## src/rtl/cla_pipelined_adder_if.sv

```systemverilog
// Operand/result handshake bundle for the pipelined CLA adder.
// master = producer/consumer side, slave = adder side.
interface cla_pipelined_adder_if #(
    parameter int WIDTH = 16
);
    logic             in_valid;
    logic             in_ready;
    logic [WIDTH-1:0] a;
    logic [WIDTH-1:0] b;
    logic             cin;
    logic             out_valid;
    logic             out_ready;
    logic [WIDTH-1:0] sum;
    logic             cout;
    logic             ovf;

    modport master (
        output in_valid, a, b, cin, out_ready,
        input  in_ready, out_valid, sum, cout, ovf
    );

    modport slave (
        input  in_valid, a, b, cin, out_ready,
        output in_ready, out_valid, sum, cout, ovf
    );
endinterface

```

## src/rtl/cla_pipelined_adder.sv

```systemverilog
// Elastic two-level carry-lookahead adder: bit PG -> group PG -> group carries -> sum.
// Latency is STAGES cycles; a stage stalls only while it and every stage after it are full.
module cla_pipelined_adder #(
    parameter int WIDTH  = 16,
    parameter int GROUP  = 4,
    parameter int STAGES = 2
) (
    input logic                  clk,
    input logic                  rst,
    cla_pipelined_adder_if.slave bus
);
    localparam int NG = WIDTH / GROUP;

    if (WIDTH % GROUP != 0) begin : g_bad_group
        $error("cla_pipelined_adder: WIDTH must be a multiple of GROUP");
    end
    if (STAGES < 1 || STAGES > 3) begin : g_bad_stages
        $error("cla_pipelined_adder: STAGES must be 1, 2 or 3");
    end

    typedef struct packed {
        logic [WIDTH-1:0] g;
        logic [WIDTH-1:0] p;
        logic             cin;
        logic [NG-1:0]    gg;
        logic [NG-1:0]    gp;
    } pg_t;

    typedef struct packed {
        logic [WIDTH-1:0] g;
        logic [WIDTH-1:0] p;
        logic [NG:0]      gc;   // gc[k] = carry into group k, gc[NG] = cout
    } gc_t;

    typedef struct packed {
        logic [WIDTH-1:0] sum;
        logic             cout;
        logic             ovf;
    } res_t;

    function automatic pg_t compute_pg(input logic [WIDTH-1:0] a,
                                       input logic [WIDTH-1:0] b,
                                       input logic             cin);
        pg_t  r;
        logic gg;
        logic gp;
        r.g   = a & b;
        r.p   = a ^ b;
        r.cin = cin;
        r.gg  = '0;
        r.gp  = '0;
        for (int k = 0; k < NG; k++) begin
            gg = 1'b0;
            gp = 1'b1;
            for (int i = 0; i < GROUP; i++) begin
                gg = r.g[k*GROUP+i] | (r.p[k*GROUP+i] & gg);
                gp = gp & r.p[k*GROUP+i];
            end
            r.gg[k] = gg;
            r.gp[k] = gp;
        end
        return r;
    endfunction

    function automatic gc_t compute_gc(input pg_t s);
        gc_t r;
        r.g     = s.g;
        r.p     = s.p;
        r.gc    = '0;
        r.gc[0] = s.cin;
        for (int k = 0; k < NG; k++) begin
            r.gc[k+1] = s.gg[k] | (s.gp[k] & r.gc[k]);
        end
        return r;
    endfunction

    function automatic res_t compute_res(input gc_t s);
        res_t             r;
        logic [WIDTH-1:0] c;
        logic             cr;
        c = '0;
        for (int k = 0; k < NG; k++) begin
            cr = s.gc[k];
            for (int i = 0; i < GROUP; i++) begin
                c[k*GROUP+i] = cr;
                cr = s.g[k*GROUP+i] | (s.p[k*GROUP+i] & cr);
            end
        end
        r.sum  = s.p ^ c;
        r.cout = s.gc[NG];
        r.ovf  = c[WIDTH-1] ^ s.gc[NG];
        return r;
    endfunction

    logic [STAGES:1]   vld;
    logic [STAGES:1]   adv;
    logic [STAGES:1]   ld;
    logic [STAGES-1:0] vin;
    res_t              res_q;

    // A stage may advance unless it and all downstream stages are full and the consumer stalls.
    always_comb begin
        logic all_full;
        all_full = 1'b1;
        adv      = '0;
        for (int k = STAGES; k >= 1; k--) begin
            all_full = all_full & vld[k];
            adv[k]   = bus.out_ready | ~all_full;
        end
    end

    assign vin = STAGES'({vld, bus.in_valid});
    assign ld  = adv & vin;

    always_ff @(posedge clk or posedge rst) begin
        if (rst) begin
            vld <= '0;
        end else begin
            for (int k = 1; k <= STAGES; k++) begin
                if (adv[k]) vld[k] <= vin[k-1];
            end
        end
    end

    if (STAGES == 1) begin : g_s1
        always_ff @(posedge clk or posedge rst) begin
            if (rst)        res_q <= '0;
            else if (ld[1]) res_q <= compute_res(compute_gc(compute_pg(bus.a, bus.b, bus.cin)));
        end
    end else begin : g_multi
        pg_t pg_q;

        always_ff @(posedge clk or posedge rst) begin
            if (rst)        pg_q <= '0;
            else if (ld[1]) pg_q <= compute_pg(bus.a, bus.b, bus.cin);
        end

        if (STAGES == 2) begin : g_s2
            always_ff @(posedge clk or posedge rst) begin
                if (rst)        res_q <= '0;
                else if (ld[2]) res_q <= compute_res(compute_gc(pg_q));
            end
        end else begin : g_s3
            gc_t gc_q;

            always_ff @(posedge clk or posedge rst) begin
                if (rst) begin
                    gc_q  <= '0;
                    res_q <= '0;
                end else begin
                    if (ld[2]) gc_q  <= compute_gc(pg_q);
                    if (ld[3]) res_q <= compute_res(gc_q);
                end
            end
        end
    end

    assign bus.in_ready  = adv[1];
    assign bus.out_valid = vld[STAGES];
    assign bus.sum       = res_q.sum;
    assign bus.cout      = res_q.cout;
    assign bus.ovf       = res_q.ovf;
endmodule
```

## src/flat_wrapper.sv

```systemverilog
// flat-port wrapper written by rule: the top's interface ports become plain ports
module cla_pipelined_adder_flat 
#(
    parameter int WIDTH  = 16,
    parameter int GROUP  = 4,
    parameter int STAGES = 2
)
  (clk, rst, bus_in_valid, bus_a, bus_b, bus_cin, bus_out_ready, bus_in_ready, bus_out_valid, bus_sum, bus_cout, bus_ovf);
  cla_pipelined_adder_if #(.WIDTH(WIDTH)) bus_i ();
  input logic clk;
  input logic rst;
  input wire logic [$bits(bus_i.in_valid)-1:0] bus_in_valid;
  input wire logic [$bits(bus_i.a)-1:0] bus_a;
  input wire logic [$bits(bus_i.b)-1:0] bus_b;
  input wire logic [$bits(bus_i.cin)-1:0] bus_cin;
  input wire logic [$bits(bus_i.out_ready)-1:0] bus_out_ready;
  output wire logic [$bits(bus_i.in_ready)-1:0] bus_in_ready;
  output wire logic [$bits(bus_i.out_valid)-1:0] bus_out_valid;
  output wire logic [$bits(bus_i.sum)-1:0] bus_sum;
  output wire logic [$bits(bus_i.cout)-1:0] bus_cout;
  output wire logic [$bits(bus_i.ovf)-1:0] bus_ovf;
  assign bus_i.in_valid = bus_in_valid;
  assign bus_i.a = bus_a;
  assign bus_i.b = bus_b;
  assign bus_i.cin = bus_cin;
  assign bus_i.out_ready = bus_out_ready;
  assign bus_in_ready = bus_i.in_ready;
  assign bus_out_valid = bus_i.out_valid;
  assign bus_sum = bus_i.sum;
  assign bus_cout = bus_i.cout;
  assign bus_ovf = bus_i.ovf;
  cla_pipelined_adder #(.WIDTH(WIDTH), .GROUP(GROUP), .STAGES(STAGES)) u_core (.clk(clk), .rst(rst), .bus(bus_i));
endmodule
```

## config.mk

```make
export PLATFORM = asap7
export DESIGN_NAME = cla_pipelined_adder_flat
export DESIGN_NICKNAME = d
export VERILOG_FILES = /design/src/rtl/cla_pipelined_adder_if.sv /design/src/rtl/cla_pipelined_adder.sv /design/src/flat_wrapper.sv
export SDC_FILE = /design/constraint.sdc
export NUM_CORES = 1
export LEC_CHECK = 0
export BUFFER_PORTS_ARGS = -buffer_cell BUFx3_ASAP7_75t_R
export CAP_MARGIN = 10
export CORE_MARGIN = 1.2
export CORE_UTILIZATION = 25
export CORNER = BC
export CTS_CLUSTER_DIAMETER = 25
export CTS_CLUSTER_SIZE = 24
export DETAILED_ROUTE_END_ITERATION = 6
export GPL_TIMING_DRIVEN = 0
export MAX_ROUTING_LAYER = M5
export PLACE_DENSITY = 0.48
export SLEW_MARGIN = 30
export SYNTH_ARGS = -nofsm -noshare
export SYNTH_HDL_FRONTEND = slang
export SYNTH_SLANG_ARGS = --single-unit
```

## constraint.sdc

```tcl
# times in ps, capacitances in fF
create_clock -name clk -period 329 [get_ports clk]
set_input_delay 98.7 -clock clk [delete_from_list [all_inputs] [get_ports clk]]
set_output_delay 98.7 -clock clk [all_outputs]
set_load 0.5 [all_outputs]
```

## asap7_excerpts/config.mk

```make
# Excerpt of asap7/config.mk
# A value set with ?= is a default, which the design's own settings replace.
export DONT_USE_CELLS          = *x1p*_ASAP7* *xp*_ASAP7*
export DONT_USE_CELLS          += SDF* ICG*
export IO_PLACER_H             ?= M4
export IO_PLACER_V             ?= M5
export PLACE_DENSITY ?= 0.60
export MIN_ROUTING_LAYER       ?= M2
export MIN_CLK_ROUTING_LAYER   ?= M4
export MAX_ROUTING_LAYER       ?= M7
```

## asap7_excerpts/tech.lef

```lef
# Excerpt of asap7/lef/asap7_tech_1x_201209.lef
LAYER M1
  TYPE ROUTING ;
  DIRECTION VERTICAL ;
  PITCH 0.036 ;
  WIDTH 0.018 ;
END M1
LAYER M2
  TYPE ROUTING ;
  DIRECTION HORIZONTAL ;
  WIDTH 0.018 ;
  PITCH 0.045 0.036 ;
END M2
LAYER M3
  TYPE ROUTING ;
  DIRECTION VERTICAL ;
  PITCH 0.036 ;
  WIDTH 0.018 ;
END M3
LAYER M4
  TYPE ROUTING ;
  DIRECTION HORIZONTAL ;
  PITCH 0.048 ;
  WIDTH 0.024 ;
END M4
LAYER M5
  TYPE ROUTING ;
  DIRECTION VERTICAL ;
  PITCH 0.048 ;
  WIDTH 0.024 ;
END M5
LAYER M6
  TYPE ROUTING ;
  DIRECTION HORIZONTAL ;
  PITCH 0.064 ;
  WIDTH 0.032 ;
END M6
LAYER M7
  TYPE ROUTING ;
  DIRECTION VERTICAL ;
  PITCH 0.064 ;
  WIDTH 0.032 ;
  TYPE ROUTING ;
  DIRECTION VERTICAL ;
END M7
# Excerpt of asap7/lef/asap7sc7p5t_28_R_1x_220121a.lef
SITE asap7sc7p5t
  CLASS CORE ;
  SIZE 0.054 BY 0.270 ;
END asap7sc7p5t
```

## asap7_excerpts/setRC.tcl

```tcl
# Excerpt of asap7/setRC.tcl
# Resistance in kohm and capacitance in fF, per um of wire. Final timing uses extracted values instead.
set_layer_rc -layer M2 -resistance 4.62311E-02 -capacitance 1.84542E-01
set_layer_rc -layer M3 -resistance 3.63251E-02 -capacitance 1.53955E-01
set_layer_rc -layer M4 -resistance 2.03083E-02 -capacitance 1.89434E-01
set_layer_rc -layer M5 -resistance 1.93005E-02 -capacitance 1.71593E-01
set_layer_rc -layer M6 -resistance 1.18619E-02 -capacitance 1.76146E-01
set_layer_rc -layer M7 -resistance 1.25311E-02 -capacitance 1.47030E-01
set_wire_rc -signal -resistance 3.23151E-02 -capacitance 1.73323E-01
set_wire_rc -clock -resistance 5.13971E-02 -capacitance 1.44549E-01
```

## asap7_excerpts/cells.lib

```liberty
/* Excerpt of the cell library that the flow read, with its values unchanged. It holds, for a
   selection of cell families, the type with the most instances after synthesis. Some cells of the
   worst setup path after synthesis are included. Delay tables are given for some arcs of that path.
   Units and nominal conditions, the same in each file, are given once. Everything else is left out.
   */
/* asap7/lib/NLDM/asap7sc7p5t_AO_RVT_FF_nldm_211120.lib.gz */
library (asap7sc7p5t_AO_RVT_FF_nldm_211120) {
  delay_model : table_lookup;
  capacitive_load_unit (1,ff);
  leakage_power_unit : "1pW";
  time_unit : "1ps";
  voltage_unit : "1V";
  nom_temperature : 0;
  nom_voltage : 0.77;
  operating_conditions (PVT_0P77V_0C) {
    process : 1;
    temperature : 0;
    voltage : 0.77;
  }
  cell (AO21x1_ASAP7_75t_R) {
    area : 0.08748;
    leakage_power () {
      value : 82.0151;
    }
    pin (Y) {
      direction : output;
      function : "(A1 * A2) + (B)";
      max_capacitance : 46.08;
    }
    pin (A1) {
      direction : input;
      capacitance : 0.620008;
    }
    pin (A2) {
      direction : input;
      capacitance : 0.634173;
    }
    pin (B) {
      direction : input;
      capacitance : 0.634463;
    }
  }
}
/* asap7/lib/NLDM/asap7sc7p5t_INVBUF_RVT_FF_nldm_220122.lib.gz */
library (asap7sc7p5t_INVBUF_RVT_FF_nldm_211120) {
  cell (INVx1_ASAP7_75t_R) {
    area : 0.04374;
    leakage_power () {
      value : 32.6162;
    }
    pin (Y) {
      direction : output;
      function : "!A";
      max_capacitance : 46.08;
    }
    pin (A) {
      direction : input;
      capacitance : 0.683716;
    }
  }
}
/* asap7/lib/NLDM/asap7sc7p5t_OA_RVT_FF_nldm_211120.lib.gz */
library (asap7sc7p5t_OA_RVT_FF_nldm_211120) {
  cell (OA21x2_ASAP7_75t_R) {
    area : 0.10206;
    leakage_power () {
      value : 118.393;
    }
    pin (Y) {
      direction : output;
      function : "(A1 * B) + (A2 * B)";
      max_capacitance : 92.16;
    }
    pin (A1) {
      direction : input;
      capacitance : 0.618357;
    }
    pin (A2) {
      direction : input;
      capacitance : 0.64849;
    }
    pin (B) {
      direction : input;
      capacitance : 0.636321;
    }
  }
}
/* asap7/lib/NLDM/asap7sc7p5t_SIMPLE_RVT_FF_nldm_211120.lib.gz */
library (asap7sc7p5t_SIMPLE_RVT_FF_nldm_250407) {
  lu_table_template (delay_template_7x7) {
    variable_1 : input_net_transition;
    variable_2 : total_output_net_capacitance;
  }
  cell (OR3x2_ASAP7_75t_R) {
    area : 0.10206;
    pin (Y) {
      direction : output;
      function : "(A) + (B) + (C)";
      max_capacitance : 92.16;
      timing () {
        related_pin : "C";
        timing_sense : positive_unate;
        timing_type : combinational;
        cell_fall (delay_template_7x7) {
          index_1 ("5, 10, 20, 40, 80, 160, 320");
          index_2 ("1.44, 2.88, 5.76, 11.52, 23.04, 46.08, 92.16");
          values ( \
            "24.4282, 27.352, 32.0677, 39.999, 54.1627, 81.231, 134.858", \
            "25.3237, 28.2422, 32.9567, 40.8896, 55.0685, 82.1443, 135.765", \
            "27.023, 29.9376, 34.6591, 42.5824, 56.7753, 83.8553, 137.487", \
            "29.9781, 32.9546, 37.7433, 45.7129, 59.8987, 86.976, 140.602", \
            "34.5943, 37.6557, 42.5685, 50.7063, 65.0995, 92.2696, 145.905", \
            "42.199, 45.4343, 50.6399, 58.895, 73.4605, 100.756, 154.493", \
            "55.0278, 58.5305, 64.044, 72.8799, 87.8003, 115.302, 169.005" \
          );
        }
      }
    }
    pin (A) {
      direction : input;
      capacitance : 0.654571;
    }
    pin (B) {
      direction : input;
      capacitance : 0.613134;
    }
    pin (C) {
      direction : input;
      capacitance : 0.643408;
    }
  }
}
/* asap7/lib/NLDM/asap7sc7p5t_SEQ_RVT_FF_nldm_220123.lib */
library (asap7sc7p5t_SEQ_RVT_FF_nldm_220123) {
  cell (DFFASRHQNx1_ASAP7_75t_R) {
    area : 0.37908;
    leakage_power () {
      value : 190.671;
    }
    pin (QN) {
      direction : output;
      function : "IQN";
      max_capacitance : 46.08;
    }
    pin (CLK) {
      direction : input;
      capacitance : 0.503152;
    }
    pin (D) {
      direction : input;
      capacitance : 0.623429;
    }
    pin (RESETN) {
      direction : input;
      capacitance : 0.802909;
    }
    pin (SETN) {
      direction : input;
      capacitance : 1.16446;
    }
    ff (IQN,IQNN) {
      clear : "!SETN";
      clocked_on : "CLK";
      next_state : "!D";
      preset : "!RESETN";
    }
  }
}
```

Use of the excerpt's cells after synthesis:

Instances and area
* DFFASRHQNx1: number 57, area of all instances 21.608 um^2
* OA21x2: number 41, area of all instances 4.184 um^2
* INVx1: number 34, area of all instances 1.487 um^2
* AO21x1: number 27, area of all instances 2.362 um^2
* OR3x2: number 1, area of all instances 0.102 um^2
* other types (28): number 145, area of all instances 16.694 um^2
* total: number 305, area of all instances 46.437 um^2

Worst setup path after synthesis, arc by arc:

Ideal clock, no wire load.

* path type: in2out
* input arrival: 98.7 ps

Arc by arc
* OR3x2: timing arc C to Y, edge in and out fall to fall, input slew 0.0 ps, load capacitance 3.81 fF, arc delay 28.0 ps, output arrival 126.7 ps

* data arrival time: 126.7 ps
* data required time: 230.3 ps
* setup slack: 103.6 ps

==> qor.yml <==
status: "finished clean"
layout-drive-gt1-share_pct: 45.1
fin_crit_ps: 257
ys_types: 33
avgRoutedWirePerCell_um: 1.85
cp-end-kind: "output pin"
start_kind: "primary input"
io_pins: 57
core.rowCount: 49
seq_area_frac_synth_pct: 46.5
whs_ps: 40.4
cts.sinks: 57
grt_max_degree: 23
path_cells: "BUFx3, OR3x2, BUFx3"
period_share_pct: 78.0
clock_latency_ps: 46
yosys.area.top_type: "DFFASRHQNx1"
drc: 0
fmax_mhz: 3900
place_congestion: 0.589
slowest_stage: "OR3x2"
crit_arrival_ps: 158
numCtsBuffers: 9
cp.required_ps: 230
yosys_register_bits: 57
grt_pass1_vias: 2888
detail_route.vias_per_cell: 5.84
synth_area_per_cell_um2: 0.152
die_w_um: 16.0
yosys_warnings: 1
setup_viol: 0
syn_to_final_growth_pct: 27.3
post_synth_instance_area_um2: 46.4
clockRootBuffer: "BUFx4"
powerDensity_nw_per_um2: 15200
drt_wl_total_um: 985
die-area_um2: 257
grt_pass1_wl_mm: 1.53
cp_common_cell: "BUFx3"
fin_tns_setup_ps: 0
leakage_nw: 31.8
skew_ps: 2.45
netlist_instances: 305
cpPeakStageDelay_ps: 31
synth_top_area_share_pct: 46.5
diodes: 0
grt_overflow: 0
dr.pass1.iters: 3
cts_htree_levels: 3
cts_tree: "done"
worstMarginPinSlew_ps: 70.2
vias: 3111
grt.total_usage_pct: 6.16
cts_resized: 0
worstSetupPathType: "in2out"
ant_nets: 0
ir_drop_v: 0.00276
relSlewSlack_pct: 78.0
coreArea_um2: 179
post-cts-setup-buffer-count: 0
port_buffers: 56
clkTransAtPathRegs_ps: 15
rsz0062_at_grt: "no"
min-delay-start: "u_core.bus.sum[13]$_DFFE_PP0P_"
hold_violations: 0
synth.area.top_cells: "DFFASRHQNx1, OA21x2, XOR2x2, AO21x1, NAND2x1"
place_hpwl_um: 771
r2r_start: "u_core.g_multi.pg_q[8]$_DFFE_PP0P_"
start_util_pct: 25.9
hold_path.class: "reg2reg"
fin_ws_ps: 72.4
cap_violations: 0
drt_iter0_drc: 58
ctsHoldBuffers: 0
path_max_fanout: 3
slew_violations: 0
nFillCells: 901
die_y_um: 16.0
place_worst_setup_slack_ps: 72.6
crit_start: "bus_out_ready"
nets: 467
clockBufferDepth: 2
registers in the layout (all words and copies together) (netlist names):
register and count:
u_core.g_multi.pg_q 37, u_core.bus.sum 16, u_core.vld 2, u_core.bus.cout 1
u_core.bus.ovf 1
power by group:
| group | leakage (nW) | internal (mW) | switching, mW | total, mW |
|---|---|---|---|---|
| clock network | 1.54 | 0.138 | 0.0959 | 0.234 |
| logic | 23.6 | 0.202 | 0.129 | 0.331 |
| registers | 6.70 | 0.296 | 0.0373 | 0.334 |
metal layers:
layer,routed length (um),up-vias,track usage (%)
M1,-,1204,-
M2,466,1761,11.8
M3,431,115,8.37
M4,45,31,0.919
M5,42,0,2.24
M6,0,0,-
M7,0,-,-
placed cells by master (no fill, tap or decap), types with 12 or more instances in the layout:
cell type,Yosys,final
INVx1,34,33
BUFx3,3,59
OA21x2,41,41
XOR2x2,25,25
AO21x1,27,27
MAJx2,12,12
TIEHIx1,1,57
DFFASRHQNx1,57,57
AND3x1,16,16
NAND2x1,23,23
critical path, delay by kind of cell:
kind                   cells  cell delay, ps
and+or+nand+nor            1              31
buffers and inverters      2              28
path summary, 6_finish.rpt:
kind,endpoint,slack (ps),cells past startpoint
hold reg to reg,u_core.bus.sum[13]$_DFFE_PP0P_,40,1
max in group asynchronous,u_core.g_multi.pg_q[13]$_DFFE_PP0P_,220,3
setup reg to reg,u_core.bus.sum[11]$_DFFE_PP0P_,147,5
min in group asynchronous,u_core.bus.cout$_DFFE_PP0P_,63,2
setup / recovery,bus_in_ready,72,3
hold / removal,u_core.bus.sum[13]$_DFFE_PP0P_,40,1
synth_stat cells:
cell type     n
DFFASRHQNx1  57
XNOR2x2       4
AOI21x1       4
BUFx12f       2
OR3x2         1
NAND2x1      23
OA22x2        1
OR3x1         4
AO21x1       27
AND3x1       16
AO22x1        1
NOR2x1        9
AO221x1       1
OR2x2         3
MAJx2        12
TIEHIx1       1
BUFx2         3
AO21x2        9
OA31x2        1
XNOR2x1       1
NAND2x2       1
OA211x2       1
BUFx4f        1
AND2x2       10
AOI22x1       1
AND2x4        1
BUFx3         3
OR4x1         1
BUFx6f        2
XOR2x2       25
INVx1        34
AND5x1        4
OA21x2       41
through the flow:
stage | instance area, um2 | util (%) | std cells | power [mW]
3_5_place_dp | 57.2 | 31.9 | 517 | 0.674
6_report | 59.1 | 33.0 | 533 | 0.899
4_1_cts | 59.1 | 33.0 | 533 | 0.907
5_1_grt | 59.1 | 33.0 | 533 | 0.933
3_3_place_gp | 56.6 | 31.6 | 515 | 0.671
2_1_floorplan | 48.9 | - | 361 | 0.578
area by class of cell:
type / count / area (um2) / share of cell area, %
Multi-Input combinational cell: 202 / 21.9 / 37.0
Sequential cell: 57 / 21.6 / 36.5
Timing Repair Buffer: 58 / 5.42 / 9.17
Tap cell: 98 / 2.86 / 4.83
Tie cell: 57 / 2.49 / 4.22
Clock buffer: 15 / 1.87 / 3.16
Inverter: 34 / 1.50 / 2.54
Buffer: 11 / 1.41 / 2.39
Clock inverter: 1 / 0.0729 / 0.123
cell families after synthesis:
kind of cell | after synthesis | share of synthesized area (%)
AND/OR/NAND/NOR | 73 | 14.3
AO/OA/AOI/OAI | 87 | 19.0
other | 1 | 0.0942
buffers and inverters | 45 | 6.25
flip-flops | 57 | 46.5
XOR/XNOR | 30 | 10.4
adder cells (fa/ha/maj) | 12 | 3.39
Note: power is estimated with default switching activity, not from simulation.
